<file path="config.mk">
export PLATFORM = asap7
export DESIGN_NAME = serial_loader
export DESIGN_NICKNAME = d
export VERILOG_FILES = /design/src/rtl/serial_loader_pkg.sv /design/src/rtl/serial_loader_bit_counter.sv /design/src/rtl/serial_loader.sv
export SDC_FILE = /design/constraint.sdc
export NUM_CORES = 1
export LEC_CHECK = 0
export BUFFER_PORTS_ARGS = -buffer_cell BUFx2_ASAP7_75t_R
export CELL_PAD_IN_SITES_DETAIL_PLACEMENT = 2
export CELL_PAD_IN_SITES_GLOBAL_PLACEMENT = 2
export CORE_MARGIN = 3
export CORE_UTILIZATION = 35
export CORNER = TC
export CTS_CLUSTER_DIAMETER = 10
export DETAILED_ROUTE_END_ITERATION = 7
export GPL_ROUTABILITY_DRIVEN = 1
export PLACE_DENSITY_LB_ADDON = 0.1
export SYNTH_ARGS = -nofsm -noshare
export SYNTH_HDL_FRONTEND = slang
export SYNTH_SLANG_ARGS = --single-unit
</file>
<file path="constraint.sdc">
# times in ps, capacitances in fF
create_clock -name clk -period 670 [get_ports clk]
set_clock_uncertainty 10 [all_clocks]
set_input_delay 167.5 -clock clk [delete_from_list [all_inputs] [get_ports clk]]
set_output_delay 167.5 -clock clk [all_outputs]
set_load 0.5 [all_outputs]
</file>
<file path="src/rtl/serial_loader_pkg.sv">
// Shared definitions for the serial_loader block: FSM state encoding and
// the bit-counter width helper. PAR is kept in the enum in every build so
// the encoding does not change with PARITY_CHK_EN.
package serial_loader_pkg;

    typedef enum logic [1:0] {
        IDLE  = 2'd0,
        SHIFT = 2'd1,
        PAR   = 2'd2,
        LOAD  = 2'd3
    } state_t;

    // Width needed to hold a count from 0 to n inclusive.
    function automatic int cnt_width(input int n);
        return $clog2(n + 1);
    endfunction

endpackage

</file>
<file path="src/rtl/serial_loader_bit_counter.sv">
// bit_counter: N-terminal up-counter. Counts accepted bits, raises done while
// the count sits at N-1 (the next increment completes a word) and wraps to 0
// on that increment. clr discards the current count.
module bit_counter
    import serial_loader_pkg::*;
#(
    parameter int N = 4
) (
    input  logic clk,
    input  logic rst,
    input  logic clr,
    input  logic inc,
    output logic done
);

    localparam int W = cnt_width(N);

    logic [W-1:0] cnt;

    // Count register: reset/clear to zero, wrap after the Nth increment.
    always_ff @(posedge clk) begin
        if (rst || clr) begin
            cnt <= '0;
        end else if (inc) begin
            cnt <= done ? '0 : cnt + 1'b1;
        end
    end

    assign done = (cnt == W'(N - 1));

endmodule

</file>
<file path="src/rtl/serial_loader.sv">
// serial_loader: collects N serial bits over a valid/ready handshake and
// presents the completed word on par_out together with a one-cycle load
// pulse for a downstream parallel register (which samples on the falling
// edge; everything here changes on the rising edge only).
// Optional feature macro: PARITY_CHK_EN adds a trailing parity bit per word,
// checked with sense PARITY_ODD; failures pulse par_err and drop the word.
module serial_loader
    import serial_loader_pkg::*;
#(
    parameter int N          = 4,
    parameter int MSB_FIRST  = 0,
    parameter int PARITY_ODD = 0
) (
    input  logic         clk,
    input  logic         rst,
    input  logic         sin,
    input  logic         sin_valid,
    output logic         sin_ready,
    input  logic         clear,
    output logic [N-1:0] par_out,
    output logic         load,
    output logic         busy,
    output logic         par_err
);

    if (N < 2 || MSB_FIRST < 0 || MSB_FIRST > 1 || PARITY_ODD < 0 || PARITY_ODD > 1) begin : g_param_check
        $error("serial_loader: N must be >= 2, MSB_FIRST and PARITY_ODD must be 0 or 1");
    end

    state_t       state;
    state_t       state_nxt;
    logic [N-1:0] shift;
    logic [N-1:0] shift_nxt;
    logic         take;
    logic         data_take;
    logic         last_bit;
    logic         commit;
    logic [N-1:0] word;

    // A bit only counts when the handshake completes and no abort is pending.
    assign take      = sin_valid && sin_ready && !clear;
    assign data_take = take && (state == IDLE || state == SHIFT);
    assign shift_nxt = (MSB_FIRST != 0) ? {shift[N-2:0], sin} : {sin, shift[N-1:1]};

    bit_counter #(.N(N)) u_bit_counter (
        .clk  (clk),
        .rst  (rst),
        .clr  (clear),
        .inc  (data_take),
        .done (last_bit)
    );

`ifdef PARITY_CHK_EN
    logic par_ok;

    // Ones over data plus parity bit must match the configured sense.
    assign par_ok = (((^shift) ^ sin) == (PARITY_ODD != 0));
    assign commit = take && (state == PAR) && par_ok;
    assign word   = shift;

    // Parity failure flag: one-cycle pulse after the rejected parity bit.
    always_ff @(posedge clk) begin
        if (rst) begin
            par_err <= 1'b0;
        end else begin
            par_err <= take && (state == PAR) && !par_ok;
        end
    end
`else
    assign commit  = data_take && (state == SHIFT) && last_bit;
    assign word    = shift_nxt;
    assign par_err = 1'b0;
`endif

    // Shift register assembling the word in progress.
    always_ff @(posedge clk) begin
        if (rst || clear) begin
            shift <= '0;
        end else if (data_take) begin
            shift <= shift_nxt;
        end
    end

    // Output word: only updated on the edge that enters LOAD.
    always_ff @(posedge clk) begin
        if (rst) begin
            par_out <= '0;
        end else if (commit) begin
            par_out <= word;
        end
    end

    // FSM state register.
    always_ff @(posedge clk) begin
        if (rst) begin
            state <= IDLE;
        end else begin
            state <= state_nxt;
        end
    end

    // FSM next-state logic; clear aborts any partial word.
    always_comb begin
        state_nxt = state;
        case (state)
            IDLE: begin
                if (take) state_nxt = SHIFT;
            end
            SHIFT: begin
                if (clear) begin
                    state_nxt = IDLE;
                end else if (take && last_bit) begin
`ifdef PARITY_CHK_EN
                    state_nxt = PAR;
`else
                    state_nxt = LOAD;
`endif
                end
            end
`ifdef PARITY_CHK_EN
            PAR: begin
                if (clear) begin
                    state_nxt = IDLE;
                end else if (take) begin
                    state_nxt = par_ok ? LOAD : IDLE;
                end
            end
`endif
            LOAD:    state_nxt = IDLE;
            default: state_nxt = IDLE;
        endcase
    end

    // FSM outputs: LOAD is a one-cycle bubble that refuses input.
    always_comb begin
        load      = (state == LOAD);
        busy      = (state != IDLE);
        sin_ready = !rst && (state != LOAD);
    end

endmodule

</file>
==> results of run 1 <==
-- registers in the layout, indices dropped and copies added (netlist names) --
name and cells:
par_out 4, shift 3, state 2, u_bit_counter.cnt 3
-- cells by family (layout without fill, tap and decap cells) --
group           Yosys count  in the layout
compound gates           11             11
xor+xnor                  1              1
other cells               1              1
simple gates             18             18
flops                    12             12
buf+inv                  14             26
-- power by group --
part           total, uW  internal (uW)  leakage [uW]  switching (uW)
logic               2.75           1.34       0.00476            1.41
registers           21.7           21.5       0.00264           0.258
clock network       11.0           4.63      0.000205            6.35
total               35.5           27.4       0.00761            8.02
-- cell usage in the layout, fill, tap and decap left out, drive strengths merged --
master and instances:
BUF 14, INV 12, DFFHQN 12, OA211 8
NAND2 7, NOR2 4, AO21 3, OR2 2
AND3 2, AND5 1, OR5 1, XOR2 1
AND2 1, TIELO 1
-- layout make-up --
class / count / area, um2
flip-flops and latches: 12 / 3.499
inverters: 12 / 0.5249
well taps: 32 / 0.9331
fillers: 142 / 10.53
tie cells: 1 / 0.04374
clock buffers: 3 / 0.2187
repair buffers: 11 / 0.8019
multi-input cells: 30 / 3.047
-- critical path: cells and delay by family --
kind                   cells  cell delay (ps)
AND/OR/NAND/NOR            1               13
buffers and inverters      2               40
-- how the worst max path moves through the flow --
stage / depth (start not counted) / to / startpoint / slack (ps)
2_1_floorplan: 1 / sin_ready / rst / 318
5_1_grt: 3 / sin_ready / rst / 268
4_1_cts: 3 / sin_ready / rst / 269
3_3_place_gp: 3 / sin_ready / rst / 272
6_report: 3 / sin_ready / rst / 271
3_5_place_dp: 3 / sin_ready / rst / 270
-- through the flow --
step	util	total power [uW]	instances	hold WS, ps	cell area, um2
3_3_place_gp	0.4516	25.35	98	48.74	8.850
2_1_floorplan	-	24.39	57	47.60	7.334
6_report	0.4628	35.47	101	48.05	9.069
5_1_grt	0.4628	36.34	101	49.50	9.069
3_5_place_dp	0.4516	25.39	98	51.25	8.850
4_1_cts	0.4628	35.57	101	48.35	9.069
-- layer usage --
metal  track usage  vias up  part of all wire
M1               -      206                 -
M2         0.02548      235              0.36
M3         0.03265       15              0.45
M4         0.01587        9             0.095
M5        0.009094        0             0.074
M6               0        0                 0
M7               0        -                 0
==> summary by stage, run 1 <==
Run status
The flow ran to the end, and the final reports show no timing, DRC or antenna violations.

Synthesis
The fraction of synthesized cell area in xor and xnor cells is 0.02187. Counting flops and latches in the post-synthesis netlist gives 12. Ranked by instance count, the synthesized netlist is headed by 12 x DFFHQNx1_ASAP7_75t_R, 12 x INVx1_ASAP7_75t_R, 8 x OA211x2_ASAP7_75t_R. Of the post-synthesis cell area, the dominant cell type holds 0.4771. For this run, the register share of the synthesized area comes to 0.4771. The number of different library cells in the post-synthesis netlist is 16. In the post-synthesis netlist, the biggest area contributors are DFFHQNx1_ASAP7_75t_R 48%, OA211x2_ASAP7_75t_R 13%, INVx1_ASAP7_75t_R 7.2%.

In the synthesized netlist, the number of instances is 57. Synthesis produced a netlist with a net count of 62. The largest total area in the synthesized netlist belongs to DFFHQNx1_ASAP7_75t_R.

The flip-flop cell with the highest count after synthesis is DFFHQNx1_ASAP7_75t_R. The share of the synthesized area in compound gates (AO/OA/AOI/OAI) came to 0.1630. The simple logic cell fraction of the synthesized area is 0.2306. The average cell area after synthesis is 0.1287 um2.

In this run the cell area of the synthesized design comes to 7.334 um2. The count of warnings emitted by yosys is 1. The dominant combinational cell family by area after synthesis is simple AND/OR/NAND/NOR gates. The share of flip-flops with an asynchronous set or reset is 0. Of the total synthesized cell area, the portion taken by full adders, half adders and majority gates is 0.

Floorplan
For this configuration, the core starts out at a cell density of 0.3743. The die is 10.58 um wide. The chip height is 10.58 um. In this run the core area contains 16 standard-cell rows. The number of I/O pins is 13.

The total area inside the core boundary comes to 19.60 um2. The floorplan step defined a die boundary enclosing between 100 and 150 um2.

Clocking
The total CTS buffers is 3. The post-CTS clock slew at the launch and capture registers of the worst setup and hold paths is 21 ps. The post-cts sizing count is 0. The sink count of the clock tree is 12.

The buffer levels on the longest clock path is 2. The CTS tree is built. The maximum level of the CTS H-tree is 1. The number of buffers inserted to repair setup after CTS is 0.

Clock tree synthesis selected as its root buffer the cell BUFx2_ASAP7_75t_R. The clock reaches the later pin of the worst-skew pair after 40 ps. The number of hold buffers added after CTS was 0.

Routing
The remaining number of nets flagged by the antenna check after routing is 0. In the routed design, unresolved DRC markers number 0. The M3 wirelength from detailed routing is 67 um.

The detailed-router iteration count before antenna repair is 2. The number of design-rule violations left by the first detailed-router iteration is 21. The total via count in the routed design is 465. The M2 wire length is 54 um. In the routed layout, each cell is associated on average with a via count of 4.604. Wire segments on M4 add up to 14 um in the final route. The final layout contains routed wiring with a total length of 148 um. After detailed routing, the average wire length per cell comes to 1.465 um.

Worst hold path
The path with the worst hold slack has its endpoint at state[1]. Counting instances, the worst hold path has a depth of 1. The worst min-delay path category is flip-flop to flip-flop. The startpoint identified for the worst hold timing path is u_bit_counter.cnt[2].

Worst setup path
In this run the critical register-to-register path is captured at par_out[3]. The worst path arrival time is approximately 220 ps. The type of destination of the critical path is a primary output. Across all register-to-register paths, the minimum setup slack is about 420 ps. The cell with the largest stage delay on the worst path is BUFx2_ASAP7_75t_R. The worst register-to-register path begins at state[1]. On the worst path, the slowest cell contributes a delay of 20 ps. The signal on the critical path passes through BUFx2, NOR2x1, BUFx2. The number of cells on the worst reg-to-reg path is 4.

The critical path in this run is classified as input port to primary output. The most frequent cell on the critical path is BUFx2_ASAP7_75t_R. The largest fanout on the critical path is 4.

The critical path data required time is 493 ps. The worst setup path is launched from an input port.

GRT
Entering global routing, the biggest net connects 10 pins. The overall track demand over capacity in global routing is 0.01682. The via count of the first global-routing pass was 500. The total overflow left after global routing is 0. The first global-routing pass estimated 226 um of wire.

Cells and area
The layout-stage area growth over the synthesis result is 23.65%. The number of nets at the end of the flow is 76. The antenna diode instance count is 0.

The proportion of layout cells with a drive suffix above 1 is 0.3913.

Timing
The smallest clock period supported by the final layout is computed as 398.9 ps. The number of max-slew violations in the final report was 0. Setup repair after global routing left no endpoint under its margin. The peak clock frequency supported by timing is 2.507 GHz. The aggregate negative setup slack is 0 ps. The relative slew slack is 0.7853. For the pin with the worst max-slew slack, the measured transition is 68.70 ps.

Setup violations remaining at the end of the flow were counted as 0. The slack of the critical path is between 200 and 300 ps. The number of hold violations in the final report was 0. The final clock period utilization by the worst path is 0.5954.

Job
The count of max-cap constraint violations is 0.

Place
Before CTS, the worst setup slack after placement is 269.6 ps. Input and output buffers added on the ports amount to 11. The detailed-placement wirelength estimate is between 100 and 150 um. The congestion estimate from routability-driven global placement came to 0.4693.

Power
For this design the ratio of total power to cell area is 3912 mW/mm2. The worst vdd rail ir drop is 1124 uV. The analysis attributes to cell leakage a power of about 0.0076 uW.
Power figures use the tool's default switching activity.
==> run 2, diff against run 1 <==
--- a/config.mk
+++ b/config.mk
@@ -9,7 +9,7 @@
 export CELL_PAD_IN_SITES_DETAIL_PLACEMENT = 2
 export CELL_PAD_IN_SITES_GLOBAL_PLACEMENT = 2
 export CORE_MARGIN = 3
-export CORE_UTILIZATION = 35
+export CORE_UTILIZATION = 29
 export CORNER = TC
 export CTS_CLUSTER_DIAMETER = 10
 export DETAILED_ROUTE_END_ITERATION = 7
==> constraint.sdc (replaced) <==
# times in ps, capacitances in fF
create_clock -name clk -period 360 [get_ports clk]
set_clock_uncertainty 10 [all_clocks]
set_input_delay 90 -clock clk [delete_from_list [all_inputs] [get_ports clk]]
set_output_delay 90 -clock clk [all_outputs]
set_load 0.5 [all_outputs]
==> run 2 against run 1 <==
Net effect: combinational power rose by 88%; setup slack got worse by 180 ps; design area rose by 1.9%; clock power rose by 150%; count of clock-buffer cells in the layout rose by 1; critical path type is now flip-flop to primary output; highest routed layer unchanged; routed wire length rose by 5.4%; largest cell class unchanged; sequential share of layout area fell by 0.73 points; non-clock buffer count did not move.
==> summary by stage, run 2 (same netlist as run 1, synthesis figures left out) <==
Run status
The flow ran to the end, and the final reports show no timing, DRC or antenna violations.

Place
The detailed-placement wirelength estimate is approximately 130 um. Prior to clock tree synthesis, the placed netlist has a worst setup slack of 71.21 ps. The number of input and output port buffers inserted is 11. At the end of routability-driven placement, the weighted congestion stood at 0.4383.

Routing
Wires add up to ~160 um. The count of nets left with antenna violations once routing finished came out at 0. Dividing the detail-routed wire length by the instance count gives 1.500 um. Dividing the detail-routed via count by the number of cells gives between 4 and 5. The post-detailed-route DRC marker count is 0. The number of design-rule violations left by the first detailed-router iteration is 1.

The first detailed-routing pass ran for 2 iterations. For this block, the via count after detailed routing is 485.

Timing
The number of max-slew violations in the final report is 0. At the pin with the least slew margin, the transition time is a little under 70 ps. In the finished design, the share of the clock period the worst path needs comes to 0.7531. The peak clock frequency supported by timing is 3.689 GHz.

The final critical-path required period is 271.1 ps. The number of hold violations in the final report was 0. In the final timing run, aggregate negative setup slack is 0 ps. Across all setup checks in the final design, the least slack found is a little under 90 ps. Setup repair after global routing left no endpoint under its margin. The relative slew slack is 0.7860.

The number of setup violations in the final report is 0.

Floorplan
The area inside the core boundary is ~23 um2. Row generation in the floorplan step produced 17 rows. The die covers 121.6 um2. The starting utilization of the core area is 0.3216. The number of I/O pins is 13.

The width of the chip is between 10 and 15 um. In this run the vertical extent of the chip is around 11 um.

GRT
The first-pass GRT wire length is 248 um. The via count of the first global-routing pass is 515. The total overflow left after global routing is 0. The overall track demand over capacity in global routing is 0.01661.

The largest net degree at the start of global routing is 10.

Clocking
The total CTS buffers is 3. For the worst-skew pair, the clock arrives at the later sink with an insertion delay of slightly above 40 ps. Post-CTS repair changed the size of 0 cells.

After clock tree synthesis, the clock-pin slew on the worst setup and hold paths is 23 ps. In this run the number of H-tree levels came out at 1. The tree is rooted in a BUFx2_ASAP7_75t_R. Post-CTS timing repair inserted 0 buffers for setup. The sink count of the clock tree is 12. The CTS tree is built. The number of buffers inserted by hold repair at cts is 0. The buffer levels on the longest clock path is 2.

Power
Dividing total power by cell area gives a power density of 7872 mW/mm2. Across the VDD grid, the largest voltage drop is about 2000 uV. Summed over all cells, the static leakage comes to 0.007742 uW.

Worst setup path
The number of cells on the worst reg-to-reg path is 4. For the worst setup path, the data arrival time is around 170 ps. In this run the number of cells on the critical path is 3.

The cell family with the largest share of critical-path delay is flip-flops. The maximum single-stage delay on the critical path is 74 ps. Among all stages on the critical path, the largest delay is contributed by DFFHQNx1_ASAP7_75t_R.

Walking the worst path, the cells encountered are NOR2x1, NOR2x1, BUFx2. The largest fanout on the critical path is 4. The number of buffers and inverters on the critical path is 1.

The terminus of the critical flop-to-flop path is par_out[2]. The kind of critical path is flip-flop to primary output. For flop-to-flop paths, the worst setup slack is between 100 and 150 ps.

The critical path endpoint is sin_ready. The critical path data required time is about 260 ps. The category of the worst setup path launch point is a flip-flop. Counting stages on the worst path, the most repeated cell is NOR2x1_ASAP7_75t_R. The worst register-to-register path begins at state[1]. The launching element of the worst setup path is state[1].

The worst setup path is captured at a primary output.

Cells and area
par_out holds more flip-flops than any other register. The largest registers in the layout are par_out x4, shift x3, u_bit_counter.cnt x3. The layout has 135 filler cells.

The area used by multi-input combinational logic is 3.047 um2. 0 antenna diodes ended up in the layout. The number of flip-flops under the largest register name is 4. The proportion of layout cells with a drive suffix above 1 is 0.4000. The most common cell after layout, fill and taps aside is BUFx2_ASAP7_75t_R.

In the layout the commonest cells are 14 x BUFx2_ASAP7_75t_R, 12 x INVx1_ASAP7_75t_R, 12 x DFFHQNx1_ASAP7_75t_R. In the final design database the tool counted between 70 and 80 nets. Registers take 3.499 um2. Compared with the post-synthesis result, the final layout area differs by 26.04%.

Worst hold path
The tightest min-delay check is of the flip-flop to flip-flop type.

Job
The tool flagged a number of max-cap violations equal to 0.
## run 2: cell count changes in the layout (fill, tap and decap cells not counted)
cell                before  now
BUFx4f_ASAP7_75t_R       0    1
## run 2: cell type report
cell class                      instances  share of cell area
Sequential cell                        12              0.3785
Clock buffer                            4             0.03628
Timing Repair Buffer                   11             0.08675
Inverter                               12             0.05678
Tie cell                                1            0.004732
Tap cell                               34              0.1073
Multi-Input combinational cell         30              0.3297
## run 2: metal layers
| metal | wire length, um | GRT usage | part of all wire |
|---|---|---|---|
| M7 | 0 | 0 | 0 |
| M6 | 0 | 0 | 0 |
| M5 | 6 | 0.007859 | 0.038 |
| M4 | 19 | 0.01624 | 0.12 |
| M3 | 60 | 0.02566 | 0.38 |
| M2 | 70 | 0.03322 | 0.45 |
## run 2: worst min-delay path by stage
stage / start / to / slack (ps) / depth (start not counted)
after floorplan: u_bit_counter.cnt[2] / state[1] / 48 / 1
final: u_bit_counter.cnt[2] / state[1] / 47 / 1
after CTS: u_bit_counter.cnt[2] / state[1] / 47 / 1
after global placement: u_bit_counter.cnt[2] / state[1] / 49 / 1
after detailed placement: u_bit_counter.cnt[2] / state[1] / 50 / 1
after global routing: u_bit_counter.cnt[2] / state[1] / 48 / 1
## run 2: report_power, final
group | switching, uW | internal, uW | leakage, uW
combinational | 2.68 | 2.49 | 0.00476
clock | 13.6 | 13.6 | 0.000341
sequential | 0.478 | 39.9 | 0.00264
## run 2: per-stage QoR
step	hold WS (ps)	total power, uW	utilization	area (um2)	std cells
after detailed placement	49.80	47.25	0.3907	8.908	100
after global routing	48.25	75.44	0.4054	9.244	104
after global placement	49.43	47.26	0.3907	8.908	100
after CTS	47.32	73.39	0.4054	9.244	104
after floorplan	47.60	45.38	-	7.334	57
final	46.71	72.77	0.4054	9.244	104
## run 2: worst reg2reg max path: stages (launching register included)
cell and delay (ps):
DFFHQNx1_ASAP7_75t_R 74, NAND2x2_ASAP7_75t_R 29, OR5x1_ASAP7_75t_R 79, NAND2x1_ASAP7_75t_R 20, OA211x2_ASAP7_75t_R 29
==> run 3, diff against run 2 <==
--- a/config.mk
+++ b/config.mk
@@ -9,7 +9,7 @@
 export CELL_PAD_IN_SITES_DETAIL_PLACEMENT = 2
 export CELL_PAD_IN_SITES_GLOBAL_PLACEMENT = 2
 export CORE_MARGIN = 3
-export CORE_UTILIZATION = 29
+export CORE_UTILIZATION = 32
 export CORNER = TC
 export CTS_CLUSTER_DIAMETER = 10
 export DETAILED_ROUTE_END_ITERATION = 7
==> constraint.sdc (replaced) <==
# times in ps, capacitances in fF
create_clock -name clk -period 254 [get_ports clk]
set_clock_uncertainty 10 [all_clocks]
set_input_delay 63.5 -clock clk [delete_from_list [all_inputs] [get_ports clk]]
set_output_delay 63.5 -clock clk [all_outputs]
set_load 0.5 [all_outputs]
==> run 3 against run 2 <==
Net effect: register-to-register slack worse by 87 ps; flip-flop and latch count unchanged; cell count increased by 4.8%; utilization is 7.2 points higher; critical path depth increased by 1; first-iteration DRC count grew to 11 times the previous value; critical path type unchanged; sequential power rose by 41%; design area up 6.0%; count of clock-buffer cells in the layout unchanged; critical endpoint unchanged; largest cell class unchanged.
==> summary by stage, run 3 (same netlist as run 1, synthesis figures left out) <==
Clocking
The number of clock buffers added by TritonCTS is 3. In this run the clock root is driven by a BUFx2_ASAP7_75t_R. The buffer levels on the longest clock path is 2. CTS built an H-tree with a depth of 1. The CTS tree is built. The tree built by TritonCTS fans out to 12 sinks. The insertion delay of the later-clocked pin in the worst-skew pair is 42 ps.

The post-cts sizing count is 0. After clock tree synthesis, the clock-pin slew on the worst setup and hold paths is 24 ps.

GRT
The via count of the first global-routing pass is between 500 and 600. The largest net degree at the start of global routing is 9. After global routing the overflow that remains totals 0.

The first-pass GRT wire length is 272 um. For this run, the total global-route usage over all layers was measured as 0.02011.

Timing
The number of max-slew violations in the final report was 0. For the pin with the worst max-slew slack, the measured transition is 69.60 ps. The number of hold violations in the final report is 0.

For this run, the top clock speed supported by timing is 4.137 GHz. Headroom to the max-slew limit came out at 0.7825. Setup violations remaining at the end of the flow were counted as 0. On the final layout, the worst hold slack is 30.79 ps. Summed over all failing endpoints, the final setup total negative slack is 0 ps. The final critical-path required period is 241.7 ps. Of the available clock period, the critical path in the final layout requires 0.9516. Setup repair after global routing left no endpoint under its margin.

Job
Across the run, the number of max-cap violations was 0.

Cells and area
Of the cells placed in the final design, the portion with a size suffix greater than 1 is 0.4545. The register ranked first by flip-flop count is par_out. The largest registers in the layout are par_out x4, shift x3, u_bit_counter.cnt x3.

The library cell used most frequently in the layout, excluding fill and tap cells, is BUFx2_ASAP7_75t_R. The top cell types in the final layout, fill and taps aside, are 14 x BUFx2_ASAP7_75t_R, 12 x INVx1_ASAP7_75t_R, 12 x DFFHQNx1_ASAP7_75t_R. Relative to the synthesized area, the layout overhead comes to 33.59%. The count of non-filler cells in the finished layout is ~110.

The number of nets at the end of the flow is 83. The number of antenna diodes in the final layout is 0. The number of flip-flops under the largest register name is 4.

Worst setup path
The most numerous cell type found on the critical path is NOR2x1_ASAP7_75t_R. The worst path arrival time is 168 ps. The number of cells on the worst reg-to-reg path is 5. The cell with the largest stage delay on the worst path is DFFHQNx1_ASAP7_75t_R. In this run the critical register-to-register path is launched from state[1]. STA classifies the critical path endpoint as a primary output. The worst register-to-register path ends at par_out[3]. Traced cell by cell, the critical path runs through BUFx3, NOR2x1, NOR2x1, BUFx2. On the worst path, the slowest cell contributes a delay of roughly 56 ps. The category of the worst setup path launch point is a flip-flop. The reg-to-reg setup timing slack is ~20 ps. Data on the critical path is required at its endpoint by 181 ps.

Of all nets on the critical path, the largest fanout is 3. The kind of critical path is flip-flop to primary output.

Routing
After detailed routing, the M4 layer carries approximately 23 um of wire. The detailed-router iteration count before antenna repair is 4. The remaining number of nets flagged by the antenna check after routing is 0. The detailed-route wire length is roughly 170 um.

Summing over every cut layer, the via total after detailed routing is 527. The detailed router finished its first iteration with 11 violations. After detailed routing, the number of remaining DRC violations is 0. The M3 wirelength from detailed routing is 63 um. The M2 wire length is around 69 um. Dividing the detail-routed wire length by the instance count gives 1.523 um. The vias per cell is 4.835.

Place
The number of cells in the design after placement is 104. The detailed-placement wirelength estimate is 132.5 um. The final estimated routing congestion in global placement is 0.4542.

In this run the tool buffered the top-level ports with 11 buffer cells.

Power
In this run the static leakage power is 0.008760 uW. Power spread over the standard cell area amounts to 10770 mW/mm2. The worst vdd rail ir drop is 2765 uV.

Worst hold path
The worst min-delay path category is input port to flip-flop. The worst hold path endpoint is shift[3]. Along the worst hold path, the cell count comes to 2. The worst hold path begins at sin.

Floorplan
The area inside the core boundary is 20.53 um2. The width of the chip is about 11 um. The starting utilization of the core area is 0.3573.

The number of I/O pins is 13. The floorplan row count is 16. The die covers about 120 um2. The die is ~11 um tall.

Run status
The run finished with clean final reports.
==> run 3: layout make-up <==
type / instances / area, um2
multi-input combinational: 30 / 3.047
clock buffer: 4 / 0.3353
timing repair buffer: 18 / 1.414
inverter: 12 / 0.5249
sequential: 12 / 3.499
fill: 141 / 10.73
tie: 1 / 0.04374
tap: 32 / 0.9331
==> run 3: through the flow <==
step | utilization | total power (uW) | area [um2] | worst slack [ps]
after floorplan | - | 64.32 | 7.334 | 20.72
after global placement | 0.4567 | 68.73 | 9.375 | 0.3281
after detailed placement | 0.4567 | 68.77 | 9.375 | -1.458
after CTS | 0.4773 | 106.5 | 9.798 | 9.675
after global routing | 0.4773 | 108.9 | 9.798 | 4.070
final | 0.4773 | 105.5 | 9.798 | 12.29
==> run 3: power breakdown <==
part,leakage [uW],internal [uW],switching [uW]
logic,0.00578,4.97,4.25
clock network,0.000341,19.3,19.9
registers,0.00264,56.5,0.597
==> run 3: repair_timing <==
item | 4_1_cts | 5_1_grt
endpoints found under the setup margin | 1 | 0
hold buffers | 0 | 0
setup buffers | 1 | 0
==> run 3: worst max-delay path by stage <==
stage / endpoint / slack, ps / cells after the start / from
floorplan: par_out[0] / 21 / 5 / state[1]
global placement: par_out[1] / 0.3 / 5 / clear
detailed placement: par_out[2] / -1 / 5 / clear
CTS: sin_ready / 10 / 4 / state[1]
global route: sin_ready / 4 / 4 / state[1]
finish: sin_ready / 12 / 4 / state[1]
==> run 3: worst max-delay path, delay by kind of cell (launching register included) <==
| family | cells | cell delay, ps |
|---|---|---|
| DFF | 1 | 56 |
| buffers and inverters | 2 | 44 |
| and+or+nand+nor | 2 | 25 |
==> run 3: layer usage <==
metal / global-route usage / share of wire
M6: 0 / 0
M5: 0.01491 / 0.060
M3: 0.03005 / 0.38
M2: 0.03704 / 0.42
M4: 0.01937 / 0.14
M7: 0 / 0
